File: src/rtl/ch_est_ctrl_unit.sv
// NB-IoT channel-estimation control: pilot read sequencing for both slots
// and the v_shift-dependent interpolation select/enable program.
module ch_est_ctrl_unit #(
  parameter int NRS_ADDR = 4
) (
  input  logic                clk,
  input  logic                rst,
  input  logic                demap_ready,
  input  logic                NRS_gen_ready,
  input  logic [2:0]          v_shift,
  output logic [3:0]          col,
  output logic [1:0]          nrs_index_addr,
  output logic                demap_read,
  output logic [NRS_ADDR-1:0] rd_addr_nrs,
  output logic                valid_eqlz,
  output logic [1:0]          addr_mem,
  output logic                mult_mem_en,
  output logic                avg_mem_en,
  output logic                en_reg_E,
  output logic                en_reg_2E,
  output logic                en_reg_5E,
  output logic [2:0]          s1a,
  output logic [2:0]          s1b,
  output logic [2:0]          s2a,
  output logic [2:0]          s2b,
  output logic [1:0]          s_h1,
  output logic [1:0]          s_h2,
  output logic                s_est
);

  typedef enum logic [1:0] {IDLE, MULT_STORE, MULT_ADD} state_t;
  typedef enum logic [1:0] {CLS_A, CLS_B, CLS_C} cls_t;

  typedef struct packed {
    logic [2:0] s1a;
    logic [2:0] s1b;
    logic [2:0] s2a;
    logic [2:0] s2b;
    logic [1:0] s_h1;
    logic [1:0] s_h2;
    logic       valid;
    logic       e;
    logic       e2;
    logic       e5;
  } row_t;

  localparam row_t IDLE_ROW = '{3'd7, 3'd7, 3'd7, 3'd7,
                                2'd0, 2'd0, 1'b0, 1'b0, 1'b0, 1'b0};

  function automatic cls_t cls_of(input logic [2:0] v);
    case (v)
      3'd0, 3'd3, 3'd6: return CLS_A;
      3'd1, 3'd4, 3'd7: return CLS_B;
      default:          return CLS_C;
    endcase
  endfunction

  function automatic row_t mk(
    input int a, input int b, input int c, input int d,
    input int h1, input int h2,
    input int v, input int e, input int e2, input int e5
  );
    row_t r;
    r.s1a   = 3'(a);
    r.s1b   = 3'(b);
    r.s2a   = 3'(c);
    r.s2b   = 3'(d);
    r.s_h1  = 2'(h1);
    r.s_h2  = 2'(h2);
    r.valid = 1'(v);
    r.e     = 1'(e);
    r.e2    = 1'(e2);
    r.e5    = 1'(e5);
    return r;
  endfunction

  function automatic row_t prog_row(input cls_t c, input logic [3:0] s);
    case ({c, s})
      {CLS_A, 4'd0}: return mk(0, 0, 7, 7, 0, 0, 0, 0, 0, 0);
      {CLS_A, 4'd1}: return mk(1, 0, 0, 0, 0, 0, 0, 1, 0, 0);
      {CLS_A, 4'd2}: return mk(1, 0, 1, 1, 1, 1, 1, 0, 1, 0);
      {CLS_A, 4'd3}: return mk(3, 1, 3, 0, 3, 0, 1, 0, 0, 0);
      {CLS_A, 4'd4}: return mk(3, 1, 3, 3, 2, 0, 1, 0, 0, 0);
      {CLS_A, 4'd5}: return mk(3, 3, 2, 3, 3, 3, 1, 0, 0, 0);
      {CLS_A, 4'd6}: return mk(2, 2, 2, 2, 1, 2, 1, 0, 0, 1);
      {CLS_B, 4'd0}: return mk(7, 7, 6, 6, 0, 0, 0, 0, 0, 0);
      {CLS_B, 4'd1}: return mk(7, 7, 4, 4, 1, 1, 0, 0, 1, 0);
      {CLS_B, 4'd2}: return mk(6, 6, 0, 0, 1, 2, 1, 0, 0, 0);
      {CLS_B, 4'd3}: return mk(3, 1, 0, 0, 0, 2, 1, 0, 0, 0);
      {CLS_B, 4'd4}: return mk(0, 0, 3, 0, 1, 3, 1, 0, 0, 0);
      {CLS_B, 4'd5}: return mk(3, 3, 3, 3, 3, 2, 1, 1, 0, 0);
      {CLS_B, 4'd6}: return mk(7, 7, 2, 2, 2, 0, 1, 0, 0, 0);
      {CLS_C, 4'd0}: return mk(7, 7, 1, 4, 0, 0, 0, 0, 0, 0);
      {CLS_C, 4'd1}: return mk(4, 0, 6, 6, 0, 0, 0, 0, 0, 1);
      {CLS_C, 4'd2}: return mk(5, 4, 4, 4, 3, 0, 0, 1, 1, 0);
      {CLS_C, 4'd3}: return mk(5, 4, 0, 0, 0, 0, 1, 0, 0, 0);
      {CLS_C, 4'd4}: return mk(6, 6, 0, 0, 3, 1, 1, 0, 0, 0);
      {CLS_C, 4'd5}: return mk(3, 1, 3, 0, 3, 0, 1, 0, 0, 0);
      {CLS_C, 4'd6}: return mk(3, 1, 3, 3, 2, 2, 1, 0, 0, 0);
      {CLS_C, 4'd7}: return mk(3, 3, 7, 7, 1, 3, 1, 0, 0, 0);
      default:       return IDLE_ROW;
    endcase
  endfunction

  state_t              state, state_nx;
  logic                slot2;
  logic [1:0]          p;
  logic [NRS_ADDR-1:0] rd_cnt;
  cls_t                cls, prog_cls;
  logic [1:0]          dly;
  logic                prog_act;
  logic [3:0]          step;
  logic                run, prog_go;
  logic [3:0]          last;
  row_t                row;

  assign run     = (state != IDLE);
  assign prog_go = (state == MULT_ADD) && (p == 2'd0);
  assign last    = (prog_cls == CLS_C) ? 4'd8 : 4'd7;

  always_ff @(posedge clk) begin
    if (rst) state <= IDLE;
    else     state <= state_nx;
  end

  always_comb begin
    state_nx = state;
    unique case (state)
      IDLE: begin
        if (demap_ready && NRS_gen_ready)
          state_nx = slot2 ? MULT_ADD : MULT_STORE;
      end
      MULT_STORE, MULT_ADD: begin
        if (p == 2'd3) state_nx = IDLE;
      end
      default: state_nx = IDLE;
    endcase
  end

  always_ff @(posedge clk) begin
    if (rst) begin
      slot2       <= 1'b0;
      p           <= 2'd0;
      rd_cnt      <= '0;
      mult_mem_en <= 1'b0;
      avg_mem_en  <= 1'b0;
      cls         <= CLS_A;
      prog_cls    <= CLS_A;
      dly         <= 2'd0;
      prog_act    <= 1'b0;
      step        <= 4'd0;
    end else begin
      mult_mem_en <= (state == MULT_STORE);
      avg_mem_en  <= (state == MULT_ADD);
      if (run) begin
        p      <= p + 2'd1;
        rd_cnt <= rd_cnt + NRS_ADDR'(2);
        if (p == 2'd3) slot2 <= ~slot2;
      end
      if (state == IDLE && state_nx == MULT_STORE)
        cls <= cls_of(v_shift);
      // class B waits one extra cycle before its first step
      if (prog_go) begin
        dly      <= (cls == CLS_B) ? 2'd2 : 2'd1;
        prog_cls <= cls;
      end else if (dly != 2'd0) begin
        dly <= dly - 2'd1;
      end
      if (dly == 2'd1) begin
        prog_act <= 1'b1;
        step     <= 4'd0;
      end else if (prog_act) begin
        if (step == last) begin
          prog_act <= 1'b0;
          step     <= 4'd0;
        end else begin
          step <= step + 4'd1;
        end
      end
    end
  end

  always_comb begin
    row = IDLE_ROW;
    if (prog_act) row = prog_row(prog_cls, step);
  end

  assign demap_read     = run;
  assign nrs_index_addr = p;
  assign addr_mem       = p;
  assign rd_addr_nrs    = rd_cnt;
  assign col            = run ? ((slot2 ? 4'd12 : 4'd5) + {3'b000, p[1]})
                              : 4'd0;
  assign s_est          = (v_shift == 3'd1) || (v_shift == 3'd4);
  assign s1a            = row.s1a;
  assign s1b            = row.s1b;
  assign s2a            = row.s2a;
  assign s2b            = row.s2b;
  assign s_h1           = row.s_h1;
  assign s_h2           = row.s_h2;
  assign valid_eqlz     = row.valid;
  assign en_reg_E       = row.e;
  assign en_reg_2E      = row.e2;
  assign en_reg_5E      = row.e5;

endmodule

File: config.mk
export PLATFORM = asap7
export DESIGN_NAME = ch_est_ctrl_unit
export DESIGN_NICKNAME = d
export VERILOG_FILES = /design/src/rtl/ch_est_ctrl_unit.sv
export SDC_FILE = /design/constraint.sdc
export NUM_CORES = 1
export LEC_CHECK = 0
export BUFFER_PORTS_ARGS = -buffer_cell BUFx2_ASAP7_75t_R
export CORE_ASPECT_RATIO = 1.5
export CORE_MARGIN = 1
export CORE_UTILIZATION = 56
export CORNER = TC
export DETAILED_ROUTE_END_ITERATION = 16
export GPL_ROUTABILITY_DRIVEN = 0
export PLACE_DENSITY = 0.82
export SLEW_MARGIN = 20
export SYNTH_ARGS = -nofsm -noshare
export SYNTH_HDL_FRONTEND = slang
export SYNTH_SLANG_ARGS = --single-unit
File: constraint.sdc
# times in ps, capacitances in fF
create_clock -name clk -period 290 [get_ports clk]
set_input_delay 14.5 -clock clk [delete_from_list [all_inputs] [get_ports clk]]
set_output_delay 14.5 -clock clk [all_outputs]
set_load 1 [all_outputs]
File: asap7_excerpts/config.mk
# Excerpt of asap7/config.mk
# The design's config.mk overrides what is set with ?=.
export DONT_USE_CELLS          = *x1p*_ASAP7* *xp*_ASAP7*
export DONT_USE_CELLS          += SDF* ICG*
export MIN_ROUTING_LAYER       ?= M2
export MIN_CLK_ROUTING_LAYER   ?= M4
export MAX_ROUTING_LAYER       ?= M7
File: asap7_excerpts/tech.lef
# Excerpt of asap7/lef/asap7_tech_1x_201209.lef
LAYER M1
  TYPE ROUTING ;
  DIRECTION VERTICAL ;
  PITCH 0.036 ;
  WIDTH 0.018 ;
END M1
LAYER M2
  TYPE ROUTING ;
  DIRECTION HORIZONTAL ;
  WIDTH 0.018 ;
  PITCH 0.045 0.036 ;
END M2
LAYER M3
  TYPE ROUTING ;
  DIRECTION VERTICAL ;
  PITCH 0.036 ;
  WIDTH 0.018 ;
END M3
LAYER M4
  TYPE ROUTING ;
  DIRECTION HORIZONTAL ;
  PITCH 0.048 ;
  WIDTH 0.024 ;
END M4
LAYER M5
  TYPE ROUTING ;
  DIRECTION VERTICAL ;
  PITCH 0.048 ;
  WIDTH 0.024 ;
END M5
LAYER M6
  TYPE ROUTING ;
  DIRECTION HORIZONTAL ;
  PITCH 0.064 ;
  WIDTH 0.032 ;
END M6
LAYER M7
  TYPE ROUTING ;
  DIRECTION VERTICAL ;
  PITCH 0.064 ;
  WIDTH 0.032 ;
  TYPE ROUTING ;
  DIRECTION VERTICAL ;
END M7
# Excerpt of asap7/lef/asap7sc7p5t_28_R_1x_220121a.lef
SITE asap7sc7p5t
  CLASS CORE ;
  SIZE 0.054 BY 0.270 ;
END asap7sc7p5t
File: asap7_excerpts/setRC.tcl
# Excerpt of asap7/setRC.tcl
# Resistance in kohm and capacitance in fF, per um of wire. Final timing uses extracted values instead.
set_layer_rc -layer M2 -resistance 4.62311E-02 -capacitance 1.84542E-01
set_layer_rc -layer M3 -resistance 3.63251E-02 -capacitance 1.53955E-01
set_layer_rc -layer M4 -resistance 2.03083E-02 -capacitance 1.89434E-01
set_layer_rc -layer M5 -resistance 1.93005E-02 -capacitance 1.71593E-01
set_layer_rc -layer M6 -resistance 1.18619E-02 -capacitance 1.76146E-01
set_layer_rc -layer M7 -resistance 1.25311E-02 -capacitance 1.47030E-01
set_wire_rc -signal -resistance 3.23151E-02 -capacitance 1.73323E-01
set_wire_rc -clock -resistance 5.13971E-02 -capacitance 1.44549E-01
File: asap7_excerpts/cells.lib
/* An excerpt, not the whole library; the values are those that the flow read. It holds, for a
   selection of cell families, the type with the most instances after synthesis (run 1). Some cells
   of the worst setup path after synthesis (run 1) are included. Some of that path's arcs have their
   delay table, in full. Where several tables fit an arc's edges, the slowest sets its delay; tables
   that set no delay on this path are left out. The other tables are samples, cut to their first
   index points. Units and nominal conditions, the same in each file, are given once. Other cells,
   attributes and tables are omitted. */
/* asap7/lib/NLDM/asap7sc7p5t_AO_RVT_TT_nldm_211120.lib.gz */
library (asap7sc7p5t_AO_RVT_TT_nldm_211120) {
  delay_model : table_lookup;
  capacitive_load_unit (1,ff);
  leakage_power_unit : "1pW";
  time_unit : "1ps";
  voltage_unit : "1V";
  nom_temperature : 25;
  nom_voltage : 0.7;
  operating_conditions (PVT_0P7V_25C) {
    process : 1;
    temperature : 25;
    voltage : 0.7;
  }
  lu_table_template (delay_template_7x7_x1) {
    variable_1 : input_net_transition;
    variable_2 : total_output_net_capacitance;
  }
  power_lut_template (power_template_7x7_x1) {
    variable_1 : input_transition_time;
    variable_2 : total_output_net_capacitance;
  }
  cell (AO21x1_ASAP7_75t_R) {
    area : 0.08748;
    leakage_power () {
      value : 121.333;
    }
    pin (Y) {
      direction : output;
      function : "(A1 * A2) + (B)";
      internal_power () {
        related_pin : "B";
        when : "(!A1 * !A2)";
        rise_power (power_template_7x7_x1) {
          index_1 ("5, 10, 20");
          index_2 ("0.72, 1.44");
          values ( \
            "0.101072, 0.105126", \
            "0.096912, 0.100737", \
            "0.092836, 0.0960597" \
          );
        }
      }
    }
    pin (A1) {
      direction : input;
      capacitance : 0.556025;
    }
    pin (A2) {
      direction : input;
      capacitance : 0.57002;
    }
    pin (B) {
      direction : input;
      capacitance : 0.570737;
    }
  }
  cell (AO32x1_ASAP7_75t_R) {
    area : 0.11664;
    pin (Y) {
      direction : output;
      function : "(A1 * A2 * A3) + (B1 * B2)";
      timing () {
        related_pin : "B1";
        timing_sense : positive_unate;
        timing_type : combinational;
        when : "(A1 * A2 * !A3 * B2)";
        cell_fall (delay_template_7x7_x1) {
          index_1 ("5, 10, 20, 40, 80, 160, 320");
          index_2 ("0.72, 1.44, 2.88, 5.76, 11.52, 23.04, 46.08");
          values ( \
            "28.1341, 31.5512, 37.2721, 47.3542, 66.3508, 103.86, 178.565", \
            "29.5465, 33.0748, 38.6973, 48.7076, 67.7304, 105.217, 179.944", \
            "32.463, 35.9005, 41.6236, 51.7072, 70.7364, 108.23, 182.956", \
            "38.9899, 42.4135, 48.0494, 58.1368, 77.1739, 114.661, 189.391", \
            "48.9623, 52.5583, 58.47, 68.7545, 87.906, 125.388, 200.053", \
            "62.83, 66.6937, 72.8497, 83.2436, 102.449, 140.196, 214.97", \
            "81.551, 85.9403, 92.5826, 103.306, 122.666, 160.253, 235.285" \
          );
        }
      }
    }
    pin (A1) {
      direction : input;
      capacitance : 0.502399;
    }
    pin (A2) {
      direction : input;
      capacitance : 0.416872;
    }
    pin (A3) {
      direction : input;
      capacitance : 0.465327;
    }
    pin (B1) {
      direction : input;
      capacitance : 0.443051;
    }
    pin (B2) {
      direction : input;
      capacitance : 0.401133;
    }
  }
}
/* asap7/lib/NLDM/asap7sc7p5t_INVBUF_RVT_TT_nldm_220122.lib.gz */
library (asap7sc7p5t_INVBUF_RVT_TT_nldm_211120) {
  cell (INVx1_ASAP7_75t_R) {
    area : 0.04374;
    leakage_power () {
      value : 51.1588;
    }
    pin (Y) {
      direction : output;
      function : "!A";
    }
    pin (A) {
      direction : input;
      capacitance : 0.619928;
    }
  }
}
/* asap7/lib/NLDM/asap7sc7p5t_OA_RVT_TT_nldm_211120.lib.gz */
library (asap7sc7p5t_OA_RVT_TT_nldm_211120) {
  lu_table_template (delay_template_7x7_x1) {
    variable_1 : input_net_transition;
    variable_2 : total_output_net_capacitance;
  }
  cell (OA211x2_ASAP7_75t_R) {
    area : 0.11664;
    leakage_power () {
      value : 158.446;
    }
    pin (Y) {
      direction : output;
      function : "(A1 * B * C) + (A2 * B * C)";
      timing () {
        related_pin : "C";
        timing_sense : positive_unate;
        timing_type : combinational;
        when : "(A1 * A2 * B)";
        cell_fall (delay_template_7x7_x1) {
          index_1 ("5, 10, 20, 40, 80, 160, 320");
          index_2 ("1.44, 2.88, 5.76, 11.52, 23.04, 46.08, 92.16");
          values ( \
            "37.0058, 41.0607, 47.5157, 58.1901, 77.7215, 115.512, 190.652", \
            "38.6479, 42.7264, 49.1665, 59.8445, 79.4002, 117.215, 192.336", \
            "42.104, 46.1781, 52.5883, 63.3702, 82.926, 120.724, 195.861", \
            "49.774, 53.8421, 60.2916, 71.0875, 90.6308, 128.458, 203.58", \
            "64.0913, 68.2256, 74.6866, 85.4773, 104.973, 142.811, 217.838", \
            "86.499, 91.0953, 98.195, 109.334, 129.061, 166.855, 241.953", \
            "118.42, 123.889, 131.769, 143.737, 163.894, 201.632, 276.585" \
          );
        }
      }
    }
    pin (A1) {
      direction : input;
      capacitance : 0.488092;
    }
    pin (A2) {
      direction : input;
      capacitance : 0.516908;
    }
    pin (B) {
      direction : input;
      capacitance : 0.393812;
    }
    pin (C) {
      direction : input;
      capacitance : 0.404454;
    }
  }
}
/* asap7/lib/NLDM/asap7sc7p5t_SEQ_RVT_TT_nldm_220123.lib */
library (asap7sc7p5t_SEQ_RVT_TT_nldm_220123) {
  lu_table_template (delay_template_7x7) {
    variable_1 : input_net_transition;
    variable_2 : total_output_net_capacitance;
  }
  power_lut_template (passive_power_template_7x1) {
    variable_1 : input_transition_time;
  }
  cell (DFFHQNx1_ASAP7_75t_R) {
    area : 0.2916;
    leakage_power () {
      value : 229.737;
    }
    pin (QN) {
      direction : output;
      function : "IQN";
      timing () {
        related_pin : "CLK";
        timing_sense : non_unate;
        timing_type : rising_edge;
        cell_fall (delay_template_7x7) {
          index_1 ("5, 10, 20, 40, 80, 160, 320");
          index_2 ("0.72, 1.44, 2.88, 5.76, 11.52, 23.04, 46.08");
          values ( \
            "45.3965, 50.6291, 58.9449, 71.3712, 92.0028, 130.155, 205.035", \
            "47.1353, 52.3665, 60.6831, 73.1098, 93.7363, 131.906, 206.78", \
            "50.4067, 55.6394, 63.9543, 76.3841, 97.0178, 135.181, 210.049", \
            "56.0443, 61.2689, 69.5821, 82.014, 102.663, 140.816, 215.688", \
            "63.7522, 69.0054, 77.3232, 89.7627, 110.403, 148.556, 223.446", \
            "74.2208, 79.4393, 87.7537, 100.194, 120.85, 159.017, 233.905", \
            "88.24, 93.4425, 101.744, 114.199, 134.848, 173.039, 247.907" \
          );
        }
      }
    }
    pin (CLK) {
      direction : input;
      capacitance : 0.474736;
      internal_power () {
        when : "(!D * !QN)";
        fall_power (passive_power_template_7x1) {
          index_1 ("5, 10");
          values ( \
            "0.573837, 0.570405" \
          );
        }
      }
    }
    pin (D) {
      direction : input;
      capacitance : 0.558822;
    }
    ff (IQN,IQNN) {
      clocked_on : "CLK";
      next_state : "!D";
    }
  }
}
/* asap7/lib/NLDM/asap7sc7p5t_SIMPLE_RVT_TT_nldm_211120.lib.gz */
library (asap7sc7p5t_SIMPLE_RVT_TT_nldm_211120) {
  cell (AND2x2_ASAP7_75t_R) {
    area : 0.08748;
    leakage_power () {
      value : 149.786;
    }
    pin (Y) {
      direction : output;
      function : "(A * B)";
    }
    pin (A) {
      direction : input;
      capacitance : 0.483326;
    }
    pin (B) {
      direction : input;
      capacitance : 0.526322;
    }
  }
}
# Word level (Yosys, flattened, before mapping)
# Memories as Yosys holds them, arrays and structs flattened.
# Index checks and enable logic that the tools add are counted.
dict set report totals {
  rom_bits 1280
  wordCells 62
  input_bits 7
  output_inout_bits 36
  n_memories 1
  reg_bits 22
}
# name depth width rd rd_clocked_by_memory_dff write_ports line
set memory_table {}
lappend memory_table {{(name not given)} 64 20 1 0 0 78} ;# case ({c, s})
dict set report classes {
  add_sub_neg 5
  eq_ne 13
  mux 16
  bitwise 1
  n_reduce_logical 15
}
# cell count
set op_table {}
lappend op_table {{two-way mux 20 bit} 1}
lappend op_table {{two-way mux 4 bit} 4}
lappend op_table {{two-way mux 2 bit} 6}
lappend op_table {{equality test 3 bit, second input constant} 3}
lappend op_table {{equality test 2 x 1 -> 1 bit, second input constant} 4}
lappend op_table {{one-hot mux 2 bit (2 select lines)} 2}
lappend op_table {{equality test 2 bit, second input constant} 3}
lappend op_table {{nonzero test 2 bit} 3}
lappend op_table {{OR reduction 3 bit} 2}
lappend op_table {{adder 4 x 1 -> 4 bit} 1}
lappend op_table {{adder 4 x 1 -> 4 bit, second input constant} 1}
lappend op_table {{adder 4 x 2 -> 4 bit, second input constant} 1}
lappend op_table {{equality test 4 bit} 1}
lappend op_table {{logical NOT 2 bit} 2}
lappend op_table {{OR reduction 2 bit} 2}
lappend op_table {{equality test 3 x 1 -> 1 bit, second input constant} 1}
lappend op_table {{equality test 3 x 2 -> 1 bit, second input constant} 1}
lappend op_table {{logical AND 1 bit} 3}
lappend op_table {{logical NOT 3 bit} 1}
lappend op_table {{two-way mux 1 bit} 3}
lappend op_table {{adder 2 x 1 -> 2 bit, second input constant} 1}
lappend op_table {{AND reduction 2 bit} 1}
lappend op_table {{subtractor 2 x 1 -> 2 bit, second input constant} 1}
lappend op_table {{logical OR 1 bit} 1}
lappend op_table {{inverter 1 bit} 1}

# Logic depth before layout (Yosys ltp)
# Gate-level depths: netlist (run 1).
dict set report depth {
  ltp_word 6
  mapped_depth 7
  ltp_nobuf 5
}

# Worst setup path after synthesis (run 1)
# No wires, ideal clock.
dict set report synth_path {
  path_type {register to output}
  start {reg step[1]}
  end {out s_h2[1]}
  arrival_time_ps 213.8
  path_buffers 1
  stages_incl_launch_ff 6
  required_ps 275.5
  path_slack_ps 61.7
  path_cell_list {DFFHQNx1 > BUFx6f > OA211x2 > AO21x1 > AO32x1 > AND2x2}
}
dict set report synth_between {
  elab_chain_cells 2
}
# item line
set synth_lines {}
lappend synth_lines {{from (decl)} 112} ;# logic [3:0] step;
lappend synth_lines {{from (signal assigned)} 177} ;# step <= step + 4'd1;
lappend synth_lines {{memory (64 x 20 bit)} -}
lappend synth_lines {{two-way mux 20 bit} 185} ;# if (prog_act) row = prog_row(prog_cls, step);
lappend synth_lines {{to (decl)} 27} ;# output logic [1:0] s_h2,
# Every way passes these cells.

# Worst setup path after layout (run 1)
dict set report layout_path {
  start {reg prog_cls[0]}
  end {out s_h1[1]}
}
dict set report layout_between {
  elab_chain_cells 2
}
# item line
set layout_lines {}
lappend layout_lines {{from (decl)} 109} ;# cls_t cls, prog_cls;
lappend layout_lines {{from (signal assigned)} 165} ;# prog_cls <= cls;
lappend layout_lines {{memory (64 x 20 bit)} -}
lappend layout_lines {{two-way mux 20 bit} 185}
lappend layout_lines {{to (decl)} 26} ;# output logic [1:0] s_h1,
# Every way passes these cells.

# The excerpt's cells in the synthesized netlist (run 1)
# cell count area_um2
set synth_cell_usage {}
lappend synth_cell_usage {AO21x1 30 2.624}
lappend synth_cell_usage {AND2x2 28 2.449}
lappend synth_cell_usage {DFFHQNx1 21 6.124}
lappend synth_cell_usage {INVx1 21 0.919}
lappend synth_cell_usage {OA211x2 14 1.633}
lappend synth_cell_usage {AO32x1 6 0.700}
lappend synth_cell_usage {{types not in the excerpt (28)} 125 12.801}
lappend synth_cell_usage {total 245 27.250}

# Cell delays on the worst setup path before layout (run 1)
# No wires, ideal clock.
dict set report synth_path_start {
  path_type {register to output}
  launch_clock_arrival_ps 0.0
}
# cell arc edges in_slew_ps load_cap_fF arc_delay_ps out_arrival_ps
set synth_arcs {}
lappend synth_arcs {DFFHQNx1 {CLK -> QN} {rise -> fall} 0.0 6.87 73.6 73.6}
lappend synth_arcs {BUFx6f {A -> Y} {fall -> fall} 60.0 5.28 33.5 107.0}
lappend synth_arcs {OA211x2 {C -> Y} {fall -> fall} 12.7 0.57 37.1 144.2}
lappend synth_arcs {AO21x1 {B -> Y} {fall -> fall} 12.6 0.44 21.6 165.7}
lappend synth_arcs {AO32x1 {B1 -> Y} {fall -> fall} 8.1 0.53 28.1 193.8}
lappend synth_arcs {AND2x2 {B -> Y} {fall -> fall} 10.7 1.00 20.0 213.8}
dict set report synth_capture {
  arrival_time_ps 213.8
  required_ps 275.5
  path_slack_ps 61.7
}

==> metrics.md, run 1 <==
| Metric | Value |
|---|---|
| Synth top cells by count | AO21x1, AND2x2, DFFHQNx1, INVx1, AND3x1 |
| Initial Utilization | 0.580 |
| XOR/XNOR share of the synthesized area | 0.0722 |
| Synth async-reset ratio | 0 |
| Die ar. | about 81 um^2 |
| Synth top area share | 0.225 |
| Worst Max-Slew Pin Slew | 58.1 ps |
| Vias in the first global route | about 2300 |
| Switching power | a little under 0.04 mW |
| Final std cells w/o fill | approximately 380 |
| Comb pwr share | 0.117 |
| CP max FO | 7 |
| R2r setup slk | 31 ps |
| Iteration-0 DRC Markers | 36 |
| Leak pwr | roughly 49 nW |
| HP Start | rst |
| Ratio of cells with drive above 1 in the final layout | 0.565 |
| Reg power frac | 0.489 |
| Fmax | roughly 3.3 GHz |
| I/O Buffers | slightly above 40 |
| WHS | ~3.3 ps |
| Ys flop type | DFFHQNx1 |
| Largest area contributor in the netlist | DFFHQNx1 |
| Cell-internal power | approximately 0.14 mW |
| VDD IR max | ~3000 uV |
| Antenna cell count | 0 |
| Switching Fraction | 0.216 |
| Cell area after synthesis | 27.3 um^2 |
| Worst r2r src | step[2] |
| Final setup viols | 11 |
| WP data required | around 280 ps |
| Clk sinks | 21 |
| Critical Path Start Type | flip-flop |
| Total congestion overflow | 0 |
| Pwr Total | approximately 0.18 mW |
| Count leader, synth | AO21x1 |
| Fin Setup TNS | -117 ps |
| Hold Crit Depth | 4 |
| DIE WIDTH | 7.70 um |
| Area Overhead vs Synth | 33.1% |
| Yosys warning count | 1 |
| Post-Syn Nets | approximately 250 |
| Final Hold Fails | 0 |
| Complex-gate fraction of the synthesized area | 0.311 |
| Critical path endpoint category | output port |
| Num CTS Buffers | 3 |
| Largest net degree at the start of global routing | 24 |
| Clock network power share | 0.395 |
| Critical path's slowest cell | DFFHQNx1 |
| Clock Skew | approximately 5.6 ps |
| Hold EP | state[0] |
| Seq/Total Area, Yosys | 0.225 |
| Worst-path clk slew | 40 ps |
| Max_cap viols | 0 |
| First-pass GRT wire length | about 1000 um |
| Crit path largest cell delay | about 76 ps |
| Worst skew pair latency | about 49 ps |
| Max-slew headroom at the worst pin | 0.818 |
| Final Util | 0.772 |
| R2R cell count | 7 |
| Failing checks | setup timing |
| DP HPWL | roughly 430 um |
| Dpl cells | 341 |
| #FFs+latches synth | 21 |
| Status | finished with violations |
| Antenna-violating nets left | 0 |
| Fin crit period | slightly above 300 ps |
| Ports | 43 |
| FP Rows | 31 |
| Final count of pins violating max slew | 0 |
| Final WS setup | -17.4 ps |
| Average size of a mapped cell | 0.111 um^2 |
| WS Path Type | reg -> out |
| Fin nets | about 320 |
| Core area | 47.0 um^2 |
| Hold Crit Class | in -> reg |
| DR pass1 iterations | 3 |
| Cells after Synth | 245 |
| Period utilization | 1.06 |
| Root buf cell | BUFx2 |
| Critical Path AT | a little under 300 ps |
| Largest family of logic cells by synthesized area | compound AO/OA/AOI/OAI gates |
| Via count | 2484 |
| H-tree level count | 1 |
| Vias per inst | between 6 and 7 |
| Pwr per Cell Area | roughly 5100 mW/mm^2 |
| Adder-Cell Fraction of Synth Area | 0.00482 |
| Total GRT Usage | 0.0900 |
| Drt total wl | between 600 and 700 um |
| DR WL/cell | approximately 1.7 um |
| Die height | around 11 um |
| DRC | 0 |
| Crit-path cells | BUFx6f, AND2x2, AO21x1, AO221x1, OA211x2, BUFx2 |
| Simple-gate share of the synthesized area | 0.268 |
| Synth area leaders | DFFHQNx1, AO21x1, AND2x2 |
| CTS tree | done |
| Clock Path Buffers | 2 |
| Worst reg2reg endpoint | prog_act |
| RSZ-0062 raised after global routing | yes |
| Synth cell types | 34 |
## layout by cell type (no fill, tap or decap), drive strengths merged, types with 2 or more instances in the layout
cell type,n
BUF,89
AO21,30
AND2,29
INV,28
DFFHQN,21
AND3,19
OA21,14
OA211,14
NAND2,14
XNOR2,11
OR3,9
AO32,6
AOI21,5
OR4,4
AO22,4
AO33,2
NOR2,2
AO221,2
OAI21,2
OR2,2
## kinds of logic (layout without fill, tap and decap cells)
group,after synthesis,count (layout)
AND/OR/NAND/NOR,81,81
AO/OA/AOI/OAI,80,80
buffers and inverters,49,117
flip-flops,21,21
XOR/XNOR,12,12
adder cells (fa/ha/maj),1,1
other,1,1
## timing repair
item / in CTS / in global routing
cloned: 0 / 1
setup buffers: 19 / 8
pin swaps: 6 / 14
gates resized for setup: 18 / 24
setup endpoints to repair: 19 / 16
hold endpoints to repair: 2 / 0
hold buffers: 2 / 0
## cell type report
type | instances | area, um^2
multi-input cells | 174 | 18.3
fillers | 232 | 10.7
repair buffers | 85 | 7.90
flip-flops and latches | 21 | 6.15
well taps | 62 | 1.81
inverters | 28 | 1.40
clock buffers | 4 | 0.656
tie cells | 1 | 0.0437
## sequential cells by signal (all words and copies together) (netlist names)
name / flops
avg_mem_en: 1
prog_cls: 2
step: 4
cls: 2
mult_mem_en: 1
prog_act: 1
addr_mem: 2
state: 2
rd_addr_nrs: 3
dly: 2
slot2: 1
## stage by stage
step | area [um^2] | worst slack (ps)
after floorplan | 27.3 | 61.7
after global placement | 31.5 | 34.2
after detailed placement | 31.5 | 33.2
after CTS | 34.7 | -13.1
after global routing | 36.3 | -27.2
final | 36.3 | -17.4
## metal layers
| metal | track usage | routed length, um |
|---|---|---|
| M7 | 0 | 0 |
| M3 | 0.224 | 373 |
| M5 | 0.0209 | 19 |
| M2 | 0.155 | 199 |
| M6 | 0 | 0 |
| M4 | 0.0246 | 55 |
## power by group through the flow
| stage | Combinational [mW] | Sequential (mW) | Clock (mW) |
|---|---|---|---|
| after floorplan | 0.0152 | 0.0937 | 0 |
| after global placement | 0.0206 | 0.0939 | 0 |
| after detailed placement | 0.0208 | 0.0939 | 0 |
| after CTS | 0.0215 | 0.0900 | 0.0729 |
| after global routing | 0.0223 | 0.0901 | 0.0751 |
| final | 0.0214 | 0.0900 | 0.0727 |
## critical path, delay by kind of cell (launching register included)
kind,cells,cell delay [ps]
compound gates,3,88
buf+inv,2,51
flops,1,76
simple gates,1,29
## worst max path at each step
stage	startpoint	endpoint	slack (ps)	cells past startpoint
2_1_floorplan	step[1]	s_h2[1]	62	5
3_3_place_gp	prog_cls[0]	s_h1[1]	34	6
3_5_place_dp	prog_cls[0]	s_h1[1]	33	6
4_1_cts	prog_cls[0]	s_h1[1]	-13	6
5_1_grt	step[2]	s1a[0]	-27	7
6_report	prog_cls[0]	s_h1[1]	-17	6
(Power assumes the default switching activity.)
==> run 2: changes to the inputs <==
Settings changed: SKIP_LAST_GASP set to 1.
==> run 2 against run 1 <==
Effect of this change: the flow still finishes with violations (setup timing); via count fell by 1.2%; critical path type unchanged; combinational power barely moved; register-to-register slack barely moved; maximum frequency fell by 0.41%; core utilization fell by 0.28 points; sequential cell count did not move; sequential share of layout area rose by 0.062 points.
==> metrics.md, run 2 (same netlist as run 1, synthesis figures left out) <==
| Metric | Value |
|---|---|
| Drt total wl | 639 um (was 647 um) |
| Finished Cell Area | 36.1 um^2 (was 36.3 um^2) |
| DR pass1 iterations | 4 (was 3) |
| Failing checks | setup timing (unchanged) |
| Final WS setup | -18.7 ps (was -17.4 ps) |
| Critical Path AT | 294 ps (was 293 ps) |
| DR WL/cell | 1.70 um (was 1.73 um) |
| Worst skew pair latency | 48 ps (was 49 ps) |
| Clock Path Buffers | 2 (unchanged) |
| Register bank with the most flops | step (unchanged) |
| Num CTS Buffers | 3 (unchanged) |
| FILL cells | 235 (was 232) |
| Max FFs per register | 4 (unchanged) |
| Crit path largest cell delay | 78 ps (was 76 ps) |
| Placed cell areas | 31.5 um^2 (unchanged) |
| Commonest non-fill, non-tap cell in the layout | BUFx2 (was BUFx3) |
| DP HPWL | 431 um (unchanged) |
| Total congestion overflow | 0 (unchanged) |
| Die ar. | 81.1 um^2 (unchanged) |
| Critical Path Start Type | flip-flop (unchanged) |
| CTS tree | done (unchanged) |
| Crit-path cells | BUFx6f, XNOR2x1, XNOR2x1, AO32x1, AO32x1, NAND2x1, BUFx3 (was BUFx6f, AND2x2, AO21x1, AO221x1, OA211x2, BUFx2) |
| Worst reg2reg endpoint | prog_act (unchanged) |
| Worst-path clk slew | 39 ps (was 40 ps) |
| Initial Utilization | 0.580 (unchanged) |
| Via count | 2453 (was 2484) |
| Final Hold Fails | 0 (unchanged) |
| Setup crit start | step[2] (was prog_cls[0]) |
| Period utilization | 1.06 (about the same) |
| I/O Buffers | 41 (unchanged) |
| Final Util | 0.769 (was 0.772) |
| CP max FO | 4 (was 7) |
| RSZ-0062 raised after global routing | yes (unchanged) |
| Antenna-violating nets left | 0 (unchanged) |
| Core area | 47.0 um^2 (unchanged) |
| Worst r2r src | step[2] (unchanged) |
| Vias in the first global route | 2303 (unchanged) |
| Hold Crit Class | in -> reg (unchanged) |
| Crit-path leading delay family | flip-flops (was compound AO/OA/AOI/OAI gates) |
| Status | finished with violations (unchanged) |
| Clock Skew | 4.86 ps (was 5.60 ps) |
| Most frequent cells in the layout | BUFx2, BUFx3, AO21x1, AND2x2 (was BUFx3, BUFx2, AO21x1, AND2x2) |
| Final setup viols | 12 (was 11) |
| H-tree level count | 1 (unchanged) |
| Ports | 43 (unchanged) |
| FP Rows | 31 (unchanged) |
| Worst Max-Slew Pin Slew | 57.7 ps (was 58.1 ps) |
| Die height | 10.5 um (unchanged) |
| Critical path's slowest cell | DFFHQNx1 (unchanged) |
| VDD IR max | 3050 uV (about the same) |
| Pwr Total | 0.184 mW (about the same) |
| Leak pwr | 48.1 nW (was 48.6 nW) |
| Area Overhead vs Synth | 32.6% (was 33.1%) |
| DIE WIDTH | 7.70 um (unchanged) |
| R2R cell count | 7 (unchanged) |
| Buffers & Inverters on Critical Path | 2 (unchanged) |
| HP Start | rst (unchanged) |
| Vias per inst | 6.54 (was 6.62) |
| First-pass GRT wire length | 972 um (unchanged) |
| Hold Crit Depth | 4 (unchanged) |
| Setup slack at placement | 33.2 ps (unchanged) |
| Ratio of cells with drive above 1 in the final layout | 0.565 (unchanged) |
| Fin crit period | 309 ps (was 307 ps) |
| WHS | 4.46 ps (was 3.32 ps) |
| DRC | 0 (unchanged) |
| Max_cap viols | 0 (unchanged) |
| Root buf cell | BUFx2 (unchanged) |
| Total GRT Usage | 0.0900 (unchanged) |
| Final count of pins violating max slew | 0 (unchanged) |
| R2r setup slk | 30 ps (was 31 ps) |
| Fin nets | 321 (unchanged) |
| WS Path Type | reg -> out (unchanged) |
| Largest net degree at the start of global routing | 24 (unchanged) |
| Critical path endpoint category | output port (unchanged) |
| Max-slew headroom at the worst pin | 0.820 (was 0.818) |
| Antenna cell count | 0 (unchanged) |
| Clk sinks | 21 (unchanged) |
| Pwr per Cell Area | 5080 mW/mm^2 (was 5070 mW/mm^2) |
| WP data required | 276 ps (about the same) |
| Hold EP | state[0] (unchanged) |
| Fmax | 3.24 GHz (was 3.25 GHz) |
| Iteration-0 DRC Markers | 29 (was 36) |
## run 2: cell count changes in the layout (fill, tap and decap cells not counted)
cell	delta
AND2x4	-1
AND2x2	+1
BUFx3	-3
BUFx2	+3
BUFx6f	-1
BUFx4f	+1
## run 2: where the power goes
part / total (mW) / switching (mW) / internal [mW]
registers: 0.0900 / 0.00198 / 0.0880
logic: 0.0214 / 0.00996 / 0.0114
clock network: 0.0722 / 0.0274 / 0.0448
total: 0.184 / 0.0393 / 0.144
## run 2: worst max path at each step
stage              end  slack (ps)  cells past startpoint
6_report        s1a[0]         -19                      7
5_1_grt         s1a[0]         -29                      7
4_1_cts        s_h1[1]         -13                      6
3_5_place_dp   s_h1[1]          33                      6
3_3_place_gp   s_h1[1]          34                      6
2_1_floorplan  s_h2[1]          62                      5
## run 2: worst reg2reg max path, delay by kind of cell, from the launching register on
family | cells | stage delay [ps]
flip-flops | 1 | 79
buffers and inverters | 2 | 51
AND/OR/NAND/NOR | 3 | 82
AO/OA/AOI/OAI | 2 | 50
## run 2: cell type report
cell class	instances	area [um^2]	area share
Sequential cell	21	6.15	0.170
Multi-Input combinational cell	174	18.3	0.505
Inverter	28	1.40	0.0387
Timing Repair Buffer	85	7.83	0.217
Tap cell	62	1.81	0.0500
Clock buffer	4	0.656	0.0182
Tie cell	1	0.0437	0.00121
## run 2: stage by stage
| step | instances | TNS (ps) |
|---|---|---|
| 6_report | 375 | -128 |
| 2_1_floorplan | 245 | 0 |
| 3_3_place_gp | 341 | 0 |
| 5_1_grt | 375 | -242 |
| 3_5_place_dp | 341 | 0 |
| 4_1_cts | 366 | -61.7 |
## run 2: what timing repair did
item / in CTS / in global routing
setup buffers: 19 / 8
endpoints found under the setup margin: 19 / 16
resized for setup: 18 / 19
hold buffers: 2 / 0
gates cloned: 0 / 1
endpoints found under the hold margin: 2 / 0
pin swaps: 6 / 11
## run 2: per-layer routing
metal  share of wire  GRT usage  vias to the layer above  routed length (um)
M1                 -          -                      976                   -
M2              0.31      0.155                     1321                 201
M3              0.58      0.224                      135                 373
M4             0.080     0.0246                       21                  51
M5             0.019     0.0209                        0                  12
M6                 0          0                        0                   0
M7                 0          0                        -                   0
==> run 3: changes to the inputs <==
==> constraint.sdc (replaced) <==
# times in ps, capacitances in fF
create_clock -name clk -period 290 [get_ports clk]
set_input_delay 14.5 -clock clk [delete_from_list [all_inputs] [get_ports clk]]
set_output_delay 14.5 -clock clk [all_outputs]
set_load 5 [all_outputs]
==> run 3 against run 2 <==
Effect of this change: the run still ends with setup timing unresolved; register-to-register slack worse by 14 ps; clock skew is 0.96 ps lower; routed wire length is 1.1% higher; largest power group unchanged; final area is 1.5% higher; cell count is 0.80% higher; combinational power is 24% higher; clock power is 29% lower.
==> metrics.md, run 3 (same netlist as run 1, synthesis figures left out) <==
| Metric | Value |
|---|---|
| Status | finished with violations (unchanged) |
| Failing checks | setup timing (unchanged) |
| Pwr per Cell Area | 4580 mW/mm^2 (was 5080 mW/mm^2) |
| Root buf cell | BUFx2 (unchanged) |
| DRC | 0 (unchanged) |
| DR pass1 iterations | 3 (was 4) |
| Finished Cell Area | 36.7 um^2 (was 36.1 um^2) |
| WS Path Type | reg -> out (unchanged) |
| Worst skew pair latency | 47 ps (was 48 ps) |
| DRT M2 WL | 187 um (was 201 um) |
| Drt total wl | 646 um (was 639 um) |
| Period utilization | 1.06 (about the same) |
| Max_cap viols | 0 (unchanged) |
| RSZ-0062 raised after global routing | yes (unchanged) |
| Die height | 10.5 um (unchanged) |
| Leak pwr | 50.1 nW (was 48.1 nW) |
| Critical Path Start Type | flip-flop (unchanged) |
| I/O Buffers | 41 (unchanged) |
| Worst r2r src | step[2] (unchanged) |
| Clock Skew | 3.90 ps (was 4.86 ps) |
| Final Util | 0.780 (was 0.769) |
| Vias in the first global route | 2323 (was 2303) |
| FP Rows | 31 (unchanged) |
| Iteration-0 DRC Markers | 28 (was 29) |
| Final setup viols | 13 (was 12) |
| Worst Max-Slew Pin Slew | 61.0 ps (was 57.7 ps) |
| Most frequent cells in the layout | BUFx3, AO21x1, BUFx2, AND2x2 (was BUFx2, BUFx3, AO21x1, AND2x2) |
| Num CTS Buffers | 3 (unchanged) |
| Core area | 47.0 um^2 (unchanged) |
| CP max FO | 4 (unchanged) |
| Setup crit start | step[2] (unchanged) |
| Ratio of cells with drive above 1 in the final layout | 0.566 (was 0.565) |
| H-tree level count | 1 (unchanged) |
| Fin crit period | 308 ps (was 309 ps) |
| Largest net degree at the start of global routing | 16 (was 24) |
| Placed cell areas | 31.8 um^2 (was 31.5 um^2) |
| M4 WL post-DR | 63 um (was 51 um) |
| Antenna cell count | 0 (unchanged) |
| WP data required | 276 ps (about the same) |
| DIE WIDTH | 7.70 um (unchanged) |
| Final count of pins violating max slew | 0 (unchanged) |
| R2R cell count | 7 (unchanged) |
| Antenna-violating nets left | 0 (unchanged) |
| Crit path capture | s2a[0] (was s1a[0]) |
| Routed wl M3 | 381 um (was 373 um) |
| Max FFs per register | 4 (unchanged) |
| Total GRT Usage | 0.0873 (was 0.0900) |
| Commonest non-fill, non-tap cell in the layout | BUFx3 (was BUFx2) |
| Area Overhead vs Synth | 34.6% (was 32.6%) |
| R2r setup slk | 16 ps (was 30 ps) |
| Final WS setup | -17.9 ps (was -18.7 ps) |
| Fin Setup TNS | -127 ps (was -128 ps) |
| Clock Path Buffers | 2 (unchanged) |
| DR top layer | M5 (unchanged) |
| VDD IR max | 2150 uV (was 3050 uV) |
| Via count | 2507 (was 2453) |
| CTS tree | done (unchanged) |
| Fin nets | 324 (was 321) |
| FILL cells | 219 (was 235) |
| Register bank with the most flops | step (unchanged) |
| Worst-path clk slew | 36 ps (was 39 ps) |
| Ports | 43 (unchanged) |
| DP HPWL | 435 um (was 431 um) |
| Worst reg2reg endpoint | step[3] (was prog_act) |
| First-pass GRT wire length | 958 um (was 972 um) |
| Hold Crit Class | in -> reg (unchanged) |
| Critical path endpoint category | output port (unchanged) |
| Fmax | 3.25 GHz (was 3.24 GHz) |
| WHS | 6.45 ps (was 4.46 ps) |
| Critical Path AT | 293 ps (was 294 ps) |
| Max-slew headroom at the worst pin | 0.809 (was 0.820) |
| Vias per inst | 6.63 (was 6.54) |
| Hold Crit Depth | 4 (unchanged) |
| Clk sinks | 21 (unchanged) |
| Total congestion overflow | 0 (unchanged) |
| Die ar. | 81.1 um^2 (unchanged) |
| Initial Utilization | 0.580 (unchanged) |
| DR WL/cell | 1.71 um (was 1.70 um) |
| Final Hold Fails | 0 (unchanged) |
run 3: cell count changes in the layout (fill, tap and decap cells not counted):
cell / before / now
BUFx6f: 12 / 16
INVx3: 2 / 1
INVx4: 0 / 1
BUFx24: 1 / 0
AND2x2: 23 / 22
INVx2: 8 / 6
BUFx3: 36 / 43
BUFx10: 0 / 1
INVx5: 0 / 1
BUFx4f: 1 / 2
AND2x4: 6 / 7
INVx1: 18 / 19
BUFx2: 38 / 29
run 3: how the worst min path moves through the flow:
stage,startpoint,endpoint
floorplan,rst,dly[1]
global placement,rst,dly[1]
detailed placement,rst,dly[1]
CTS,rst,dly[1]
global route,rst,dly[1]
finish,rst,dly[1]
run 3: where the power goes:
group / internal (mW) / switching (mW) / leakage [nW]
logic: 0.0115 / 0.0150 / 44.8
registers: 0.0880 / 0.00196 / 4.73
clock network: 0.0251 / 0.0261 / 0.512
run 3: routing by layer:
layer | track usage | up-vias
M6 | 0 | 0
M2 | 0.149 | 1337
M7 | 0 | -
M3 | 0.212 | 163
M4 | 0.0292 | 24
M1 | - | 983
M5 | 0.0230 | 0
run 3: metrics by stage:
| step | power (mW) | worst slack, ps | std cells |
|---|---|---|---|
| floorplan | 0.114 | 49.1 | 245 |
| global placement | 0.120 | 20.6 | 344 |
| detailed placement | 0.120 | 16.0 | 344 |
| CTS | 0.168 | -17.8 | 368 |
| global route | 0.171 | -21.4 | 378 |
| finish | 0.168 | -17.9 | 378 |
run 3: timing repair:
action | in CTS | in global routing
setup buffers | 17 | 9
cloned | 1 | 1
setup endpoints to repair | 17 | 19
hold endpoints to repair | 2 | 0
pin swaps | 8 | 16
hold buffers | 2 | 0
resized for setup | 36 | 33
run 3: area by class of cell:
class,count,area [um^2],area share
flip-flops and latches,21,6.15,0.168
clock buffers,4,0.423,0.0115
inverters,28,1.44,0.0394
tie cells,1,0.0437,0.00119
well taps,62,1.81,0.0493
repair buffers,88,8.49,0.231
multi-input cells,174,18.3,0.499
run 3: worst max-delay path, stage by stage (launching register included):
cell	delay, ps
DFFHQNx2	79
BUFx3	30
BUFx6f	18
OA211x2	31
AO21x1	23
AO22x2	27
OAI21x1	12
BUFx3	24
